===== src/rtl/digit_serial_adder.sv =====
// Digit-serial adder: adds WIDTH-bit operands DIGIT bits per clock using a rippled 1-bit carry register.
// Optional subtract mode (sub port, a + ~b + 1) is enabled by defining DIGIT_SERIAL_ADDER_SUB_EN.
module digit_serial_adder #(
  parameter int WIDTH = 16,
  parameter int DIGIT = 4
) (
  input  logic             clk,
  input  logic             rst,
  input  logic             start,
  input  logic [WIDTH-1:0] a,
  input  logic [WIDTH-1:0] b,
  input  logic             cin,
`ifdef DIGIT_SERIAL_ADDER_SUB_EN
  input  logic             sub,
`endif
  output logic             ready,
  output logic             done,
  output logic [WIDTH-1:0] s,
  output logic             cout,
  output logic             ovf
);

  localparam int N     = WIDTH / DIGIT;
  localparam int CNT_W = (N > 1) ? $clog2(N) : 1;

  typedef enum logic [1:0] {IDLE, RUN, DONE} state_t;

  state_t             state, state_next;
  logic [CNT_W-1:0]   cnt;
  logic               carry;
  logic [WIDTH-1:0]   a_reg, b_reg;
  logic [WIDTH-1:0]   op_b;
  logic               op_cin;
  logic               last;
  logic [DIGIT-1:0]   a_dig, b_dig, sum_dig;
  logic [DIGIT:0]     dig_sum;
  logic               carry_next, msb_ovf;

`ifdef DIGIT_SERIAL_ADDER_SUB_EN
  // Subtraction folds into the adder: invert b at capture and seed the carry with 1.
  assign op_b   = sub ? ~b : b;
  assign op_cin = sub ? 1'b1 : cin;
`else
  assign op_b   = b;
  assign op_cin = cin;
`endif

  assign last  = (cnt == CNT_W'(N - 1));
  assign ready = (state == IDLE);
  assign done  = (state == DONE);

  // NOTE: every signal written in always_comb gets a default first, otherwise a latch is inferred.
  always_comb begin
    state_next = state;
    unique case (state)
      IDLE:    if (start) state_next = RUN;
      RUN:     if (last)  state_next = DONE;
      DONE:    state_next = IDLE;
      default: state_next = IDLE;
    endcase
  end

  always_comb begin
    a_dig      = a_reg[int'(cnt)*DIGIT +: DIGIT];
    b_dig      = b_reg[int'(cnt)*DIGIT +: DIGIT];
    dig_sum    = {1'b0, a_dig} + {1'b0, b_dig} + {{DIGIT{1'b0}}, carry};
    sum_dig    = dig_sum[DIGIT-1:0];
    carry_next = dig_sum[DIGIT];
    // Carry into the MSB is recovered from the MSB sum bit, so DIGIT=1 needs no special case.
    msb_ovf    = carry_next ^ a_dig[DIGIT-1] ^ b_dig[DIGIT-1] ^ sum_dig[DIGIT-1];
  end

  // NOTE: sequential state uses non-blocking assignments so all registers update from pre-edge values.
  always_ff @(posedge clk or posedge rst) begin
    if (rst) state <= IDLE;
    else     state <= state_next;
  end

  always_ff @(posedge clk or posedge rst) begin
    if (rst) begin
      a_reg <= '0;
      b_reg <= '0;
      carry <= 1'b0;
      cnt   <= '0;
      s     <= '0;
      cout  <= 1'b0;
      ovf   <= 1'b0;
    end else if (state == IDLE && start) begin
      a_reg <= a;
      b_reg <= op_b;
      carry <= op_cin;
      cnt   <= '0;
    end else if (state == RUN) begin
      s[int'(cnt)*DIGIT +: DIGIT] <= sum_dig;
      carry <= carry_next;
      // Counter parks on the last digit so the part-selects never leave the operand range.
      if (!last) cnt <= cnt + 1'b1;
      if (last) begin
        cout <= carry_next;
        ovf  <= msb_ovf;
      end
    end
  end

endmodule


===== config.mk =====
export PLATFORM = asap7
export DESIGN_NAME = digit_serial_adder
export DESIGN_NICKNAME = d
export VERILOG_FILES = /design/src/rtl/digit_serial_adder.sv
export SDC_FILE = /design/constraint.sdc
export NUM_CORES = 1
export LEC_CHECK = 0
export ABC_AREA = 1
export BUFFER_PORTS_ARGS = -buffer_cell BUFx4_ASAP7_75t_R
export CAP_MARGIN = 10
export CORE_MARGIN = 1.5
export CORE_UTILIZATION = 30
export CORNER = BC
export CTS_CLUSTER_SIZE = 10
export DETAILED_ROUTE_END_ITERATION = 8
export PLACE_DENSITY = 0.49
export SLEW_MARGIN = 20
export SYNTH_ARGS = -nofsm -noshare
export SYNTH_HDL_FRONTEND = slang
export SYNTH_SLANG_ARGS = --single-unit

===== constraint.sdc =====
# times in ps, capacitances in fF
create_clock -name clk -period 600 [get_ports clk]
set_input_delay 0 -clock clk [delete_from_list [all_inputs] [get_ports clk]]
set_output_delay 0 -clock clk [all_outputs]
set_load 2 [all_outputs]

==> results.yml <==
placement:
  place_area_um2: 52.5
  io_buffers: 55
  place.gp.congestion: 0.511
  dpl.hpwl_um: 630
clock_network:
  ctsResizeCount: 0
  postCtsSetupBuffers: 0
  cts_tree: "done"
  cts_buffer_depth: 2
  clk_pin_slew_ps: 23
  cts_buffers: 5
  cts_sinks: 55
  clock_latency_ps: 45
  h-tree-depth: 2
  cts.root.buffer_cell: "BUFx4"
yosys:
  yosysWarnings: 1
  syn_inst: 316
  yosys.area.top_type: "DFFASRHQNx1"
  synth.distinct_cells: 23
  syn-cell-area_um2: 43.6
  synth_seq_area_share_pct: 47.8
  syn_area_per_cell_um2: 0.138
  synth-seq-cells: 55
  synth_area_leaders: "DFFASRHQNx1, AO21x1, NOR2x1"
  synth_top_area_share_pct: 47.8
sta:
  tns_ps: 0
  fin_skew_ps: 3.13
  slew-limit-headroom_pct: 53.9
  setup_viol: 0
  fin_crit_sh_pct: 70.2
  rsz0062_at_grt: "no"
  max_freq_mhz: 2370
  drv_slew: 0
  tightest_slew_ps: 148
  hold_violations: 0
  period_needed_ps: 421
setup_path:
  worstReg2RegEnd: "ovf"
  critPathTopFamily: "flip-flops"
  crit_type: "reg2reg"
  critPathBufInv: 1
  crit_path_cell_trace: "INVx4, NOR2x1, AOI22x1, OA211x2, FAx1, AO21x1, AOI21x1, FAx1, XNOR2x2, AND3x1, AO21x1"
  end_kind: "flop"
  cp_max_fo: 16
  r2r_slack_ps: 179
  cp_data_required_time_ps: 633
  r2r_start: "cnt[0]"
  start_kind: "flop"
  cp_slowest_cell: "DFFASRHQNx1"
  arrival_ps: 454
  cpPeakStageDelay_ps: 99
  worst-path-stages: 11
  worst-r2r-cell-count: 11
floorplanning:
  die_w_um: 15.1
  fp.dieH_um: 15.1
  initial_utilization_pct: 30.5
  die_area_um2: 227
  num_io_pins: 56
  core_um2: 143
  rows: 44
route:
  drc: 0
  drtIter0Drc: 80
  firstDrtPassIters: 3
  wl_per_cell_um: 1.45
  routed_wl_um: 882
  wl_m2_um: 405
  vias: 3208
  wl_m3_um: 386
  drt-vias-per-instance: 5.26
  drtAntennaViolNets: 0
  m4_length_um: 65
cells_and_area:
  diodes: 0
  stdcell_area_um2: 61.2
  fin_nets: 560
  syn_to_final_growth_pct: 40.3
  fill_cells: 819
  drive_gt1_share_pct: 36.8
  final_common_cell: "BUFx2"
  mostFrequentLayoutCells: "BUFx2, BUFx4, INVx1"
outcome:
  outcome: "finished clean"
grt:
  groute.usage.overall_pct: 4.98
  gr-total-overflow: 0
  grt_max_degree: 67
  grt_pass1_vias: 3116
  grt_pass1_wl_mm: 1.47
pwr:
  peakVddDrop_v: 0.00293
  power.density_mw_per_mm2: 16100
  p_leak_nw: 28.8
worst_hold_path:
  hp-class: "in2async"
job:
  max-cap-violations: 0
-- cells in the mapped netlist --
cell type    number
AO22x1            4
NOR2x2            3
XNOR2x2           1
DFFASRHQNx1      55
INVx4             2
NOR2x1           48
INVx1            57
AND2x2            7
AND3x1           14
AOI21x1           9
OA211x2           4
BUFx2             9
BUFx12f           3
AOI22x1           2
OAI21x1          17
AO21x1           49
NAND2x2           3
OA21x2            2
OR2x2             3
NAND2x1          18
TIEHIx1           1
BUFx6f            2
FAx1              3
-- per-layer routing --
| layer | part of all wire, % | track usage, % |
|---|---|---|
| M7 | 0 | 0 |
| M6 | 0 | 0 |
| M5 | 2.8 | 1.31 |
| M4 | 7.4 | 2.29 |
| M3 | 44 | 8.98 |
| M2 | 46 | 11.9 |
-- worst reg2reg max path: stages, from the launching register on --
cell and delay (ps):
DFFASRHQNx1 99, INVx4 42, NOR2x1 35, AOI22x1 20, OA211x2 25, FAx1 23
AO21x1 23, AOI21x1 12, FAx1 71, XNOR2x2 30, AND3x1 17, AO21x1 12
-- how the worst max path moves through the flow --
stage	start	slack (ps)	to
3_5_place_dp	cnt[0]	180	ovf
6_report	cnt[0]	179	ovf
4_1_cts	cnt[0]	178	ovf
3_3_place_gp	cnt[0]	188	ovf
5_1_grt	cnt[0]	154	ovf
2_1_floorplan	cnt[0]	275	ovf
-- layout make-up --
| cell class | instances | area, um^2 | area share [%] |
|---|---|---|---|
| Multi-Input combinational cell | 187 | 18.3 | 30.0 |
| Clock buffer | 6 | 0.583 | 0.953 |
| Inverter | 59 | 2.67 | 4.36 |
| Tie cell | 55 | 2.41 | 3.93 |
| Sequential cell | 55 | 20.8 | 34.1 |
| Clock inverter | 2 | 0.146 | 0.238 |
| Tap cell | 88 | 2.57 | 4.19 |
| Timing Repair Buffer | 158 | 13.6 | 22.3 |
-- power breakdown --
part           total (mW)  switching [mW]  internal [mW]
sequential          0.301          0.0644          0.237
combinational       0.612           0.311          0.301
clock              0.0696          0.0454         0.0242
total               0.983           0.421          0.562
-- kinds of logic (layout without fill, tap and decap cells) --
kind of cell	after synthesis	after routing	share of synthesized area, %
buffers and inverters	73	225	10.1
AOI/OAI and AO/OA	87	87	20.2
other	1	55	0.100
adders and majority gates	3	3	1.40
DFF	55	55	47.8
and+or+nand+nor	96	96	20.1
xor gates and xnor gates	1	1	0.368
-- repair_timing --
action                                  4_1_cts  5_1_grt
hold buffers                                 99        1
endpoints found under the setup margin        0        0
endpoints found under the hold margin        67        1
-- metrics by stage --
step | worst slack (ps) | hold slack, ps | instances | total power [mW] | util [%]
2_1_floorplan | 275 | 2.92 | 370 | 0.788 | -
3_3_place_gp | 188 | 20.3 | 500 | 0.855 | 36.7
3_5_place_dp | 180 | 20.5 | 500 | 0.858 | 36.7
4_1_cts | 178 | 3.61 | 607 | 0.984 | 42.3
5_1_grt | 154 | 3.47 | 610 | 1.03 | 42.8
6_report | 179 | 2.59 | 610 | 0.983 | 42.8
(Power assumes the default switching activity.)
